<file path="src/rtl/vga_pattern_gen_if.sv">
// vga_pattern_gen_if
// Bundles the counters and sync levels that the VGA timing generator hands
// to the pattern generator.
//   pixel_x   : pixel counter within the line (0..454)
//   line_y    : line counter within the frame (0..625)
//   h_sync_in : horizontal sync level, active-low
//   v_sync_in : vertical sync level, active-low
// master = timing generator side, slave = pattern generator side.
interface vga_pattern_gen_if;
    logic [15:0] pixel_x;
    logic [15:0] line_y;
    logic        h_sync_in;
    logic        v_sync_in;

    modport master (output pixel_x, output line_y, output h_sync_in, output v_sync_in);
    modport slave  (input  pixel_x, input  line_y, input  h_sync_in, input  v_sync_in);
endinterface

</file>
<file path="src/rtl/vga_pattern_gen.sv">
// vga_pattern_gen
// Pixel-colour stage downstream of the VGA timing generator. Draws colour
// bars and/or a bouncing box, selected by a mode FSM that only changes at the
// frame tick. Two-clock latency from counters/syncs in to colour/syncs out.
// Ports:
//   CLK       : pixel clock (16 MHz)
//   RST_N     : synchronous active-low reset
//   tg        : timing generator bus (pixel_x, line_y, h_sync_in, v_sync_in)
//   mode_next : single-cycle pulse, advance display mode at next frame tick
//   red/green/blue : pixel colour, 0 outside the active area
//   h_sync/v_sync  : syncs delayed to match colour latency
// Build option: define VGA_PATTERN_BORDER_EN to add a white one-pixel border
// around the active area in every mode except OFF.
//
// state     | meaning
// MODE_OFF  | black screen
// MODE_BARS | 8 colour bars
// MODE_BOX  | white bouncing box on black
// MODE_BOTH | bouncing box over colour bars (reset state)
module vga_pattern_gen #(
    parameter int H_ACTIVE = 352,
    parameter int V_ACTIVE = 600,
    parameter int BAR_W    = 44,
    parameter int BOX_W    = 32,
    parameter int BOX_H    = 48,
    parameter int STEP     = 2
) (
    input  logic             CLK,
    input  logic             RST_N,
    vga_pattern_gen_if.slave tg,
    input  logic             mode_next,
    output logic             red,
    output logic             green,
    output logic             blue,
    output logic             h_sync,
    output logic             v_sync
);
    localparam logic [15:0] LP_H_ACTIVE = 16'(H_ACTIVE);
    localparam logic [15:0] LP_V_ACTIVE = 16'(V_ACTIVE);
    localparam logic [15:0] LP_BAR_W    = 16'(BAR_W);
    localparam logic [15:0] LP_BOX_W    = 16'(BOX_W);
    localparam logic [15:0] LP_BOX_H    = 16'(BOX_H);
    localparam logic [15:0] LP_STEP     = 16'(STEP);

    typedef enum logic [1:0] {MODE_OFF, MODE_BARS, MODE_BOX, MODE_BOTH} mode_t;

    mode_t       r_mode, w_mode_nxt;
    logic        r_pending, w_pending_nxt;
    logic        w_show_bars, w_show_box;
    logic        w_frame_tick, w_active, w_in_box;
    logic [15:0] r_bar_sub, w_bar_sub;
    logic [2:0]  r_bar_idx, w_bar_idx;
    logic [15:0] r_box_x, r_box_y;
    logic        r_dir_x, r_dir_y;    // 1 = moving towards larger coordinates
    logic [16:0] w_move_x, w_move_y;  // {dir, position} after this tick
    logic        r_s1_active, r_s1_box;
    logic [2:0]  r_s1_bar;
    logic [2:0]  r_rgb, w_rgb;
    logic        r_hs_d1, r_hs_d2, r_vs_d1, r_vs_d2;

    assign w_frame_tick = (tg.pixel_x == 16'd0) && (tg.line_y == LP_V_ACTIVE);
    assign w_active     = (tg.pixel_x < LP_H_ACTIVE) && (tg.line_y < LP_V_ACTIVE);
    assign w_in_box     = (tg.pixel_x >= r_box_x) && (tg.pixel_x < r_box_x + LP_BOX_W) &&
                          (tg.line_y >= r_box_y) && (tg.line_y < r_box_y + LP_BOX_H);

    // Mode FSM: state register
    always_ff @(posedge CLK) begin
        if (!RST_N) begin
            r_mode    <= MODE_BOTH;
            r_pending <= 1'b0;
        end else begin
            r_mode    <= w_mode_nxt;
            r_pending <= w_pending_nxt;
        end
    end

    // Mode FSM: next state. A pulse on the tick cycle itself is kept pending
    // for the following tick, since the current request is consumed here.
    always_comb begin
        w_mode_nxt    = r_mode;
        w_pending_nxt = r_pending | mode_next;
        if (w_frame_tick) begin
            w_pending_nxt = mode_next;
            if (r_pending) begin
                case (r_mode)
                    MODE_OFF:  w_mode_nxt = MODE_BARS;
                    MODE_BARS: w_mode_nxt = MODE_BOX;
                    MODE_BOX:  w_mode_nxt = MODE_BOTH;
                    default:   w_mode_nxt = MODE_OFF;
                endcase
            end
        end
    end

    // Mode FSM: outputs
    always_comb begin
        w_show_bars = (r_mode == MODE_BARS) || (r_mode == MODE_BOTH);
        w_show_box  = (r_mode == MODE_BOX)  || (r_mode == MODE_BOTH);
    end

    // Bar index tracks pixel_x incrementally; relies on pixel_x counting up by
    // one per clock from 0, as the timing generator does.
    always_comb begin
        w_bar_sub = r_bar_sub + 16'd1;
        w_bar_idx = r_bar_idx;
        if (tg.pixel_x == 16'd0) begin
            w_bar_sub = 16'd0;
            w_bar_idx = 3'd0;
        end else if (r_bar_sub == LP_BAR_W - 16'd1) begin
            w_bar_sub = 16'd0;
            w_bar_idx = (r_bar_idx == 3'd7) ? 3'd7 : r_bar_idx + 3'd1;
        end
    end

    function automatic logic [16:0] f_move(input logic [15:0] pos, input logic dir_pos,
                                           input logic [15:0] limit, input logic [15:0] size);
        if (dir_pos) begin
            if (pos + size + LP_STEP <= limit) f_move = {1'b1, pos + LP_STEP};
            else                               f_move = {1'b0, pos - LP_STEP};
        end else begin
            if (pos >= LP_STEP) f_move = {1'b0, pos - LP_STEP};
            else                f_move = {1'b1, pos + LP_STEP};
        end
    endfunction

    assign w_move_x = f_move(r_box_x, r_dir_x, LP_H_ACTIVE, LP_BOX_W);
    assign w_move_y = f_move(r_box_y, r_dir_y, LP_V_ACTIVE, LP_BOX_H);

    always_ff @(posedge CLK) begin
        if (!RST_N) begin
            r_box_x   <= 16'd0;
            r_box_y   <= 16'd0;
            r_dir_x   <= 1'b1;
            r_dir_y   <= 1'b1;
            r_bar_sub <= 16'd0;
            r_bar_idx <= 3'd0;
        end else begin
            r_bar_sub <= w_bar_sub;
            r_bar_idx <= w_bar_idx;
            if (w_frame_tick) begin
                {r_dir_x, r_box_x} <= w_move_x;
                {r_dir_y, r_box_y} <= w_move_y;
            end
        end
    end

`ifdef VGA_PATTERN_BORDER_EN
    logic w_border, r_s1_border;
    assign w_border = (tg.pixel_x == 16'd0) || (tg.pixel_x == LP_H_ACTIVE - 16'd1) ||
                      (tg.line_y == 16'd0)  || (tg.line_y == LP_V_ACTIVE - 16'd1);
    always_ff @(posedge CLK) begin
        if (!RST_N) r_s1_border <= 1'b0;
        else        r_s1_border <= w_border;
    end
`endif

    // Colour from stage-1 decisions; border beats box beats bars.
    always_comb begin
        w_rgb = 3'b000;
        if (r_s1_active) begin
            if (w_show_bars) w_rgb = r_s1_bar;
            if (w_show_box && r_s1_box) w_rgb = 3'b111;
`ifdef VGA_PATTERN_BORDER_EN
            if ((r_mode != MODE_OFF) && r_s1_border) w_rgb = 3'b111;
`endif
        end
    end

    always_ff @(posedge CLK) begin
        if (!RST_N) begin
            r_s1_active <= 1'b0;
            r_s1_box    <= 1'b0;
            r_s1_bar    <= 3'd0;
            r_rgb       <= 3'b000;
            r_hs_d1     <= 1'b1;
            r_hs_d2     <= 1'b1;
            r_vs_d1     <= 1'b1;
            r_vs_d2     <= 1'b1;
        end else begin
            r_s1_active <= w_active;
            r_s1_box    <= w_in_box;
            r_s1_bar    <= w_bar_idx;
            r_rgb       <= w_rgb;
            r_hs_d1     <= tg.h_sync_in;
            r_hs_d2     <= r_hs_d1;
            r_vs_d1     <= tg.v_sync_in;
            r_vs_d2     <= r_vs_d1;
        end
    end

    assign {red, green, blue} = r_rgb;
    assign h_sync = r_hs_d2;
    assign v_sync = r_vs_d2;
endmodule

</file>
<file path="src/flat_wrapper.sv">
// flat-port wrapper written by rule: the top's interface ports become plain ports
module vga_pattern_gen_flat 
#(
    parameter int H_ACTIVE = 352,
    parameter int V_ACTIVE = 600,
    parameter int BAR_W    = 44,
    parameter int BOX_W    = 32,
    parameter int BOX_H    = 48,
    parameter int STEP     = 2
)
  (CLK, RST_N, mode_next, red, green, blue, h_sync, v_sync, tg_pixel_x, tg_line_y, tg_h_sync_in, tg_v_sync_in);
  vga_pattern_gen_if tg_i ();
  input  logic CLK;
  input  logic RST_N;
  input  logic mode_next;
  output logic red;
  output logic green;
  output logic blue;
  output logic h_sync;
  output logic v_sync;
  input wire logic [$bits(tg_i.pixel_x)-1:0] tg_pixel_x;
  input wire logic [$bits(tg_i.line_y)-1:0] tg_line_y;
  input wire logic [$bits(tg_i.h_sync_in)-1:0] tg_h_sync_in;
  input wire logic [$bits(tg_i.v_sync_in)-1:0] tg_v_sync_in;
  assign tg_i.pixel_x = tg_pixel_x;
  assign tg_i.line_y = tg_line_y;
  assign tg_i.h_sync_in = tg_h_sync_in;
  assign tg_i.v_sync_in = tg_v_sync_in;
  vga_pattern_gen #(.H_ACTIVE(H_ACTIVE), .V_ACTIVE(V_ACTIVE), .BAR_W(BAR_W), .BOX_W(BOX_W), .BOX_H(BOX_H), .STEP(STEP)) u_core (.CLK(CLK), .RST_N(RST_N), .tg(tg_i), .mode_next(mode_next), .red(red), .green(green), .blue(blue), .h_sync(h_sync), .v_sync(v_sync));
endmodule
</file>
<file path="config.mk">
export PLATFORM = asap7
export DESIGN_NAME = vga_pattern_gen_flat
export DESIGN_NICKNAME = d
export VERILOG_FILES = /design/src/rtl/vga_pattern_gen_if.sv /design/src/rtl/vga_pattern_gen.sv /design/src/flat_wrapper.sv
export SDC_FILE = /design/constraint.sdc
export NUM_CORES = 1
export LEC_CHECK = 0
export BUFFER_PORTS_ARGS = -buffer_cell BUFx2_ASAP7_75t_R
export CAP_MARGIN = 15
export CORE_MARGIN = 1
export CORE_UTILIZATION = 35
export CORNER = TC
export CTS_CLUSTER_DIAMETER = 10
export CTS_CLUSTER_SIZE = 16
export DETAILED_ROUTE_END_ITERATION = 8
export SETUP_SLACK_MARGIN = 20.0
export SYNTH_ARGS = -nofsm -noshare
export SYNTH_HDL_FRONTEND = slang
export SYNTH_SLANG_ARGS = --single-unit
</file>
<file path="constraint.sdc">
# times in ps, capacitances in fF
create_clock -name CLK -period 380 [get_ports CLK]
set_input_delay 19 -clock CLK [delete_from_list [all_inputs] [get_ports CLK]]
set_output_delay 19 -clock CLK [all_outputs]
set_load 2 [all_outputs]
</file>
==> results of run 1 <==
==> placed cells by master, fill, tap and decap left out, types with 3 or more instances in the layout <==
cell type and instances:
AND2x2 29, AND3x1 46, AND3x2 4, AND4x1 9, AND5x1 5, AO21x1 54
AO221x1 9, AO22x1 9, AO32x1 7, AOI211x1 7, AOI21x1 13, AOI22x1 4
BUFx2 54, BUFx3 84, BUFx4 9, BUFx4f 3, BUFx6f 15, DFFHQNx1 63
INVx1 47, MAJx2 5, NAND2x1 49, NAND2x2 4, NAND3x1 4, NOR2x1 27
NOR3x1 4, OA211x2 26, OA21x2 51, OA22x2 4, OA31x2 3, OAI21x1 19
OAI22x1 5, OR2x2 23, OR3x1 46, OR4x1 20, OR5x1 9, XNOR2x2 25
XOR2x2 14
==> power by group through the flow <==
stage	clock network, W	logic (W)	registers (W)
global placement	0	0.0000577	0.000206
floorplan	0	0.0000390	0.000207
finish	0.000139	0.0000597	0.000199
detailed placement	0	0.0000578	0.000206
CTS	0.000142	0.0000599	0.000199
global route	0.000148	0.0000626	0.000198
==> state kept, by name (all words and copies together) (netlist names), 2 cells and up <==
| name | flops |
|---|---|
| u_core.r_bar_sub | 16 |
| u_core.r_bar_idx | 3 |
| u_core.r_mode | 2 |
| u_core.r_box_y | 15 |
| u_core.r_box_x | 15 |
| u_core.r_rgb | 3 |
==> final timing paths <==
path,startpoint,depth (start not counted),to
max,u_core.r_box_x[9],9,u_core.r_box_x[6]
min,tg_line_y[14],4,u_core.r_s1_box
max reg2reg,u_core.r_box_x[9],9,u_core.r_box_x[6]
min reg2reg,u_core.r_vs_d1,1,u_core.v_sync
==> per-stage QoR <==
| step | instance area [um^2] | setup slack (ps) | cells |
|---|---|---|---|
| global placement | 92.8 | -3.09 | 889 |
| floorplan | 84.7 | -3.68 | 717 |
| global route | 98.5 | -0.542 | 942 |
| detailed placement | 92.8 | -6.05 | 889 |
| CTS | 96.6 | 10.7 | 928 |
| finish | 98.5 | 6.68 | 942 |
==> synthesized netlist by cell type (5+ instances only) <==
cell	instances
AND2x2	29
AND3x1	48
AND4x1	9
AND5x1	5
AO21x1	56
AO221x1	9
AO22x1	9
AO32x1	7
AOI211x1	7
AOI21x1	13
BUFx2	39
BUFx3	8
BUFx6f	6
DFFHQNx1	63
INVx1	47
MAJx2	5
NAND2x1	52
NOR2x1	28
OA211x2	26
OA21x2	51
OAI21x1	19
OAI22x1	5
OR2x2	23
OR3x1	46
OR4x1	20
OR5x1	10
XNOR2x2	25
XOR2x2	14
==> layout make-up <==
| cell class | count | area (um^2) |
|---|---|---|
| Multi-Input combinational cell | 551 | 59.6 |
| Sequential cell | 63 | 18.4 |
| Clock buffer | 13 | 1.52 |
| Inverter | 47 | 2.06 |
| Fill cell | 1195 | 140 |
| Timing Repair Buffer | 154 | 13.6 |
| Tap cell | 114 | 3.32 |
==> routing by layer <==
metal  global-route usage, %  routed length (um)  up-vias
M1                         -                   -     2800
M2                      17.5                 788     3722
M3                      14.4                 900      279
M4                      1.68                 114       44
M5                      1.17                  32        0
M6                         0                   0        0
M7                         0                   0        -
==> logic make-up after synthesis <==
kind of cell | after synthesis | share of synthesized area (%)
XOR/XNOR | 42 | 8.04
flip-flops | 63 | 21.8
AO/OA/AOI/OAI | 217 | 29.4
buffers and inverters | 104 | 8.23
adder cells (fa/ha/maj) | 5 | 0.778
AND/OR/NAND/NOR | 286 | 31.8
==> repair_timing <==
| action | in CTS | in global routing |
|---|---|---|
| hold buffers | 12 | 0 |
| endpoints found under the setup margin | 21 | 26 |
| cloned | 0 | 1 |
| setup buffers | 14 | 13 |
| gates resized for setup | 6 | 14 |
| hold endpoints to repair | 7 | 0 |
| pin swaps | 20 | 25 |
==> critical path, cell delays in order (launching register included) <==
cell	delay, ps
DFFHQNx1	57
OR5x2	70
OR4x1	49
XNOR2x2	38
NAND3x1	12
AO221x1	33
BUFx6f	25
AND5x1	29
NOR2x1	11
AND4x2	33
==> flow_summary.ini, run 1 <==
[setup_path]
crit_type = flop to flop
r2r_setup_slack_ps = 7
critPathLaunchType = flop
worstPathMaxFanout = 13
cp.arrival_ps = 424
crit_required_ps = 431
critPathCaptureType = flop

[floorplanning]
die_h_um = 17.5
start_util_pct = 35.4
dieArea_um2 = 307
row_count = 57
num_io_pins = 42
core_um2 = 239
die_w_um = 17.5

[drt]
finalWirelength_mm = 1.84
wl_per_cell_um = 1.95
postRouteAntennaNets = 0
drt_iter0_drc = 164
num_vias = 6845
drt-pass1-iter-count = 4
via_per_inst = 7.27
remaining_drc_errors = 0

[timing]
period_needed_ps = 373
timing.final.crit_share_pct = 98.2
skew_ps = 3.73
setup-tns-final_ps = 0
drv_slew = 0
setup_violations = 0
max_freq_mhz = 2680
worst_slew_pin_slew_ps = 100
rsz0062_at_grt = true
slew_headroom_pct = 68.6
hold_slack_ps = 8.13
hold_viol_final = 0

[yosys]
synthArstFlopShare_pct = 0
synth_top_cell_area_share_pct = 21.8
syn_area_per_cell_um2 = 0.118
synthFlopType = DFFHQNx1
ys_types = 45
yosysTopAreaCell = DFFHQNx1
syn_nets = 754
netlist_area_um2 = 84.4
seq_area_frac_synth_pct = 21.8
yosys-top-cells-area = DFFHQNx1, OA21x2, AO21x1
ys_ff_latch = 63
syn_inst = 717
yosys_warnings = 1

[clock_tree]
htreeDepth = 3
worstSkewPairLatency_ps = 63
cts_root_buffer = BUFx4
numCtsBuffers = 9
cts_tree = done
cts_sinks = 63
clock_path_buffers = 2
clkSlewWorstSetupHoldPaths_ps = 21

[finish]
finalNetCount = 863
diodes = 0
fin_util_pct = 41.3
drive_above_1_share_pct = 44.4
area_growth_syn_to_layout_pct = 16.8

[global_route]
grt_max_degree = 23
grt_overflow_total = 0
grt_pass1_vias = 6186
grtUsageTotal_pct = 7.18
grt_pass1_wl_mm = 2.91

[power]
leakagePower_nw = 111
pwr-share-seq_pct = 50.0
power.total_w = 0.000398
pwr-share-comb_pct = 15.0
p_per_area_mw_per_mm2 = 4030
clkPwrFrac_pct = 35.0
max-vdd-ir-drop_mv = 2.62
p_sw_w = 0.0000977
p_int_w = 0.000300
swShare_pct = 24.6

[job]
maxCapViolations = 0

[worst_hold_path]
worstHoldPathType = input pin to flop

[placed_design]
place.gp.congestion = 0.564
io_buffers = 41
dp_hpwl_mm = 1.37

[run_status]
status = finished clean
No activity file was read; power rests on OpenSTA's default activity.
==> run 2: changes to the inputs <==
Settings changed: BUFFER_PORTS_ARGS -buffer_cell BUFx2_ASAP7_75t_R to -buffer_cell BUFx4_ASAP7_75t_R, PLACE_DENSITY_LB_ADDON from default to 0.08.
==> flow_summary.ini, run 2 (synthesis results as in run 1) <==
[power]
p_int_w = 0.000338
pwr-share-comb_pct = 14.3
power.total_w = 0.000446
max-vdd-ir-drop_mv = 2.84
pwr-share-seq_pct = 44.4
clkPwrFrac_pct = 41.3
p_per_area_mw_per_mm2 = 4390
p_sw_w = 0.000108
swShare_pct = 24.3
leakagePower_nw = 117

[clock_tree]
cts_sinks = 63
numCtsBuffers = 9
clkSlewWorstSetupHoldPaths_ps = 23
htreeDepth = 3
clock_path_buffers = 2
worstSkewPairLatency_ps = 64
cts_tree = done
cts_root_buffer = BUFx4

[finish]
diodes = 0
multiInputGateArea_um2 = 59.6
final_cell_area_um2 = 102
drive_above_1_share_pct = 45.9
reg.largest.list = u_core.r_bar_sub: 16 flops, u_core.r_box_x: 15 flops, u_core.r_box_y: 15 flops
area_growth_syn_to_layout_pct = 20.4
seqCellArea_um2 = 18.4
mostFrequentLayoutCell = BUFx3
stdcell_count = 958
n_fill_cell = 1266
largest_register_ffs = 16
top_register = u_core.r_bar_sub
finalNetCount = 876
layout_common_cells = BUFx3, DFFHQNx1, AO21x1, OA21x2, BUFx4

[global_route]
m3_usage_pct = 15.8
grt_pass1_vias = 6460
grt_max_degree = 38
grt.busiest_layer = M2
grt_overflow_total = 0
grt_use_m2_pct = 19.2
grtUsageTotal_pct = 7.84
gr-usage-m4_pct = 1.86
grt_pass1_wl_mm = 3.13

[timing]
slew_headroom_pct = 68.6
hold_slack_ps = 3.99
setup_violations = 0
hold_viol_final = 0
timing.final.crit_share_pct = 98.7
drv_slew = 0
skew_ps = 4.31
worst_slew_pin_slew_ps = 101
period_needed_ps = 375
setup_ws_ps = 4.92
rsz0062_at_grt = true
max_freq_mhz = 2670

[floorplanning]
num_io_pins = 42
start_util_pct = 35.4
core_um2 = 239
die_h_um = 17.5
row_count = 57
dieArea_um2 = 307
die_w_um = 17.5

[drt]
num_vias = 7032
drt_iter0_drc = 155
wl_m4_um = 111
wl_per_cell_um = 2.09
finalWirelength_mm = 2.00
m3_length_um = 983
wl_m2_um = 878
remaining_drc_errors = 0
postRouteAntennaNets = 0
via_per_inst = 7.34
drt-pass1-iter-count = 4

[setup_path]
crit_type = flop to flop
crit_required_ps = 432
critPathLaunchType = flop
rr_worst_depth = 9
worstPathMaxFanout = 13
critPathCaptureType = flop
r2r_setup_slack_ps = 5
rr_startpoint = u_core.r_box_x[7]
cp.arrival_ps = 427
r2r-end = u_core.r_box_x[2]

[worst_hold_path]
hold_depth = 2
worstHoldPathType = input pin to flop
worst_hold_path.endpoint = u_core.r_dir_x
worstHoldStart = RST_N

[placed_design]
dp.cells = 901
dp_hpwl_mm = 1.55
placed_cell_area_um2 = 95.0
place.gp.congestion = 0.550
io_buffers = 41
dp_worst_setup_slack_ps = 0.392

[run_status]
status = finished clean

[job]
maxCapViolations = 0
-- run 2: timing repair --
action                                 in CTS  in global routing
setup buffers                              13                 15
hold buffers                               12                  1
endpoints found under the hold margin       7                  1
resized for setup                           9                 18
pin swaps                                  13                 20
setup endpoints to repair                  22                 25
-- run 2: metal layers --
metal,up-vias,part of all wire (%)
M7,-,0
M6,0,0
M5,0,1.5
M4,35,5.5
M3,287,49
M2,3886,44
M1,2824,-
-- run 2: layout make-up --
class / count / share of cell area (%)
flip-flops and latches: 63 / 18.1
multi-input cells: 550 / 58.7
inverters: 47 / 2.02
well taps: 114 / 3.27
repair buffers: 168 / 15.8
clock buffers: 14 / 2.01
clock inverters: 2 / 0.172
-- run 2: per-stage QoR --
stage	setup TNS, ps	utilization, %
after global placement	0	39.8
after global routing	-2.29	42.6
after CTS	0	41.7
after detailed placement	0	39.8
final	0	42.6
after floorplan	-8.00	-
-- run 2: worst max path at each step --
stage / slack (ps) / end / startpoint / cells past startpoint
after floorplan: -4 / u_core.r_box_x[8] / u_core.r_box_x[4] / 11
after global placement: 3 / u_core.r_s1_box / u_core.r_box_x[6] / 8
after detailed placement: 0.4 / u_core.r_s1_box / u_core.r_box_x[8] / 8
after CTS: 7 / u_core.r_box_x[2] / u_core.r_box_x[9] / 9
after global routing: -0.9 / u_core.r_box_x[2] / u_core.r_box_x[7] / 9
final: 5 / u_core.r_box_x[2] / u_core.r_box_x[7] / 9
-- run 2: worst max-delay path: stages, from the launching register on --
cell      delay [ps]
DFFHQNx1          58
OR5x2             70
OA21x2            35
OR5x1             52
NAND3x1           16
AO221x1           29
BUFx6f            24
XOR2x1            27
OR3x1             18
AND3x2            27
-- run 2: power by group through the flow --
stage | Clock [W] | Sequential [W] | Combinational [W]
6_report | 0.000184 | 0.000198 | 0.0000637
5_1_grt | 0.000193 | 0.000198 | 0.0000667
4_1_cts | 0.000187 | 0.000198 | 0.0000637
3_5_place_dp | 0 | 0.000206 | 0.0000616
3_3_place_gp | 0 | 0.000206 | 0.0000611
2_1_floorplan | 0 | 0.000207 | 0.0000390
==> run 3: changes to the inputs <==
Settings changed: CORE_ASPECT_RATIO from default to 2, SKIP_CTS_REPAIR_TIMING from default to 1.
==> flow_summary.ini, run 3 (synthesis results as in run 1) <==
[setup_path]
critPathCaptureType = flop
cp.arrival_ps = 418
crit_required_ps = 421
critPathLaunchType = flop
worstPathMaxFanout = 13
crit_type = flop to flop

[finish]
reg.largest.list = u_core.r_bar_sub: 16 flops, u_core.r_box_x: 15 flops, u_core.r_box_y: 15 flops
top_register = u_core.r_bar_sub
layout_common_cells = BUFx3, DFFHQNx1, AO21x1, NAND2x1, OA21x2
diodes = 0
largest_register_ffs = 16
fin_util_pct = 42.9
area_growth_syn_to_layout_pct = 21.2
drive_above_1_share_pct = 44.6
final_cell_area_um2 = 102
finalNetCount = 859
n_fill_cell = 1258
mostFrequentLayoutCell = BUFx3

[power]
clkPwrFrac_pct = 45.5
leakagePower_nw = 116
p_int_w = 0.000376
p_per_area_mw_per_mm2 = 4710
pwr-share-seq_pct = 41.6
max-vdd-ir-drop_mv = 2.34
power.total_w = 0.000482
swShare_pct = 22.0
p_sw_w = 0.000106
pwr-share-comb_pct = 12.9

[timing]
drv_slew = 0
timing.final.crit_share_pct = 99.4
setup-tns-final_ps = 0
skew_ps = 3.12
hold_slack_ps = 8.57
period_needed_ps = 378
max_freq_mhz = 2650
worst_slew_pin_slew_ps = 96.2
rsz0062_at_grt = true
setup_violations = 0
hold_viol_final = 0
slew_headroom_pct = 69.9

[drt]
drt_iter0_drc = 141
wl_per_cell_um = 2.01
finalWirelength_mm = 1.99
drt-pass1-iter-count = 3
postRouteAntennaNets = 0
remaining_drc_errors = 0
via_per_inst = 6.85
num_vias = 6773

[global_route]
grt_pass1_vias = 6125
grt_overflow_total = 0
grt_max_degree = 39
grt_pass1_wl_mm = 3.09
grtUsageTotal_pct = 7.65

[floorplanning]
core_um2 = 239
die_w_um = 13.0
start_util_pct = 35.4
row_count = 81
dieArea_um2 = 311
die_h_um = 24.0
num_io_pins = 42

[clock_tree]
numCtsBuffers = 9
cts_sinks = 63
clock_path_buffers = 2
clkSlewWorstSetupHoldPaths_ps = 15
cts_tree = done
htreeDepth = 3
cts_root_buffer = BUFx8
worstSkewPairLatency_ps = 54

[placed_design]
dp_hpwl_mm = 1.52
place.gp.congestion = 0.536
io_buffers = 41
placed_cell_area_um2 = 96.6

[worst_hold_path]
worstHoldPathType = input pin to flop

[run_status]
status = finished clean

[job]
maxCapViolations = 0
-- run 3: cell count changes in the layout (fill, tap and decap cells not counted), moves of 2 or more --
cell | previous run | this run
AND3x4 | 1 | 3
NAND2x2 | 5 | 1
BUFx3 | 97 | 88
BUFx8 | 0 | 9
BUFx4 | 50 | 41
BUFx2 | 14 | 6
NAND2x1 | 48 | 52
BUFx6f | 15 | 18
-- run 3: metrics by stage --
step	instances	worst slack, ps
global route	989	-5.33
floorplan	717	-3.68
CTS	968	-3.04
finish	989	2.39
global placement	952	-3.51
detailed placement	952	-6.08
-- run 3: cell type report --
class                   instances  area [um^2]  share of cell area (%)
multi-input cells             550         59.5                    58.2
flip-flops and latches         63         18.4                    18.0
repair buffers                151         14.8                    14.5
well taps                     162         4.72                    4.62
clock buffers                  16         2.80                    2.74
inverters                      47         2.06                    2.01
-- run 3: routing by layer --
metal	up-vias	routed length (um)	GRT usage, %
M5	0	35	1.70
M3	170	1010	15.2
M2	3784	863	18.9
M6	0	0	0
M1	2792	-	-
M7	-	0	0
M4	27	82	1.32
-- run 3: path summary, 6_finish.rpt --
| kind | from | end | slack (ps) | cells past startpoint |
|---|---|---|---|---|
| max | u_core.r_box_x[5] | u_core.r_box_x[8] | 2 | 9 |
| min | tg_line_y[14] | u_core.r_s1_box | 9 | 3 |
| max reg2reg | u_core.r_box_x[5] | u_core.r_box_x[8] | 2 | 9 |
| min reg2reg | u_core.r_hs_d1 | u_core.h_sync | 46 | 1 |
-- run 3: critical path, stage by stage, from the launching register on --
cell and delay, ps:
DFFHQNx1 55, OR5x2 72, OA21x2 39, OR5x1 52, NAND3x1 16, AO221x1 29, BUFx6f 25, OA21x2 24
AO221x1 23, AND3x2 27
-- run 3: power groups by stage --
stage,registers [W],logic [W],clock network (W)
after CTS,0.000200,0.0000621,0.000221
after detailed placement,0.000206,0.0000619,0
final,0.000200,0.0000622,0.000219
after global routing,0.000200,0.0000655,0.000229
after floorplan,0.000207,0.0000390,0
after global placement,0.000206,0.0000619,0
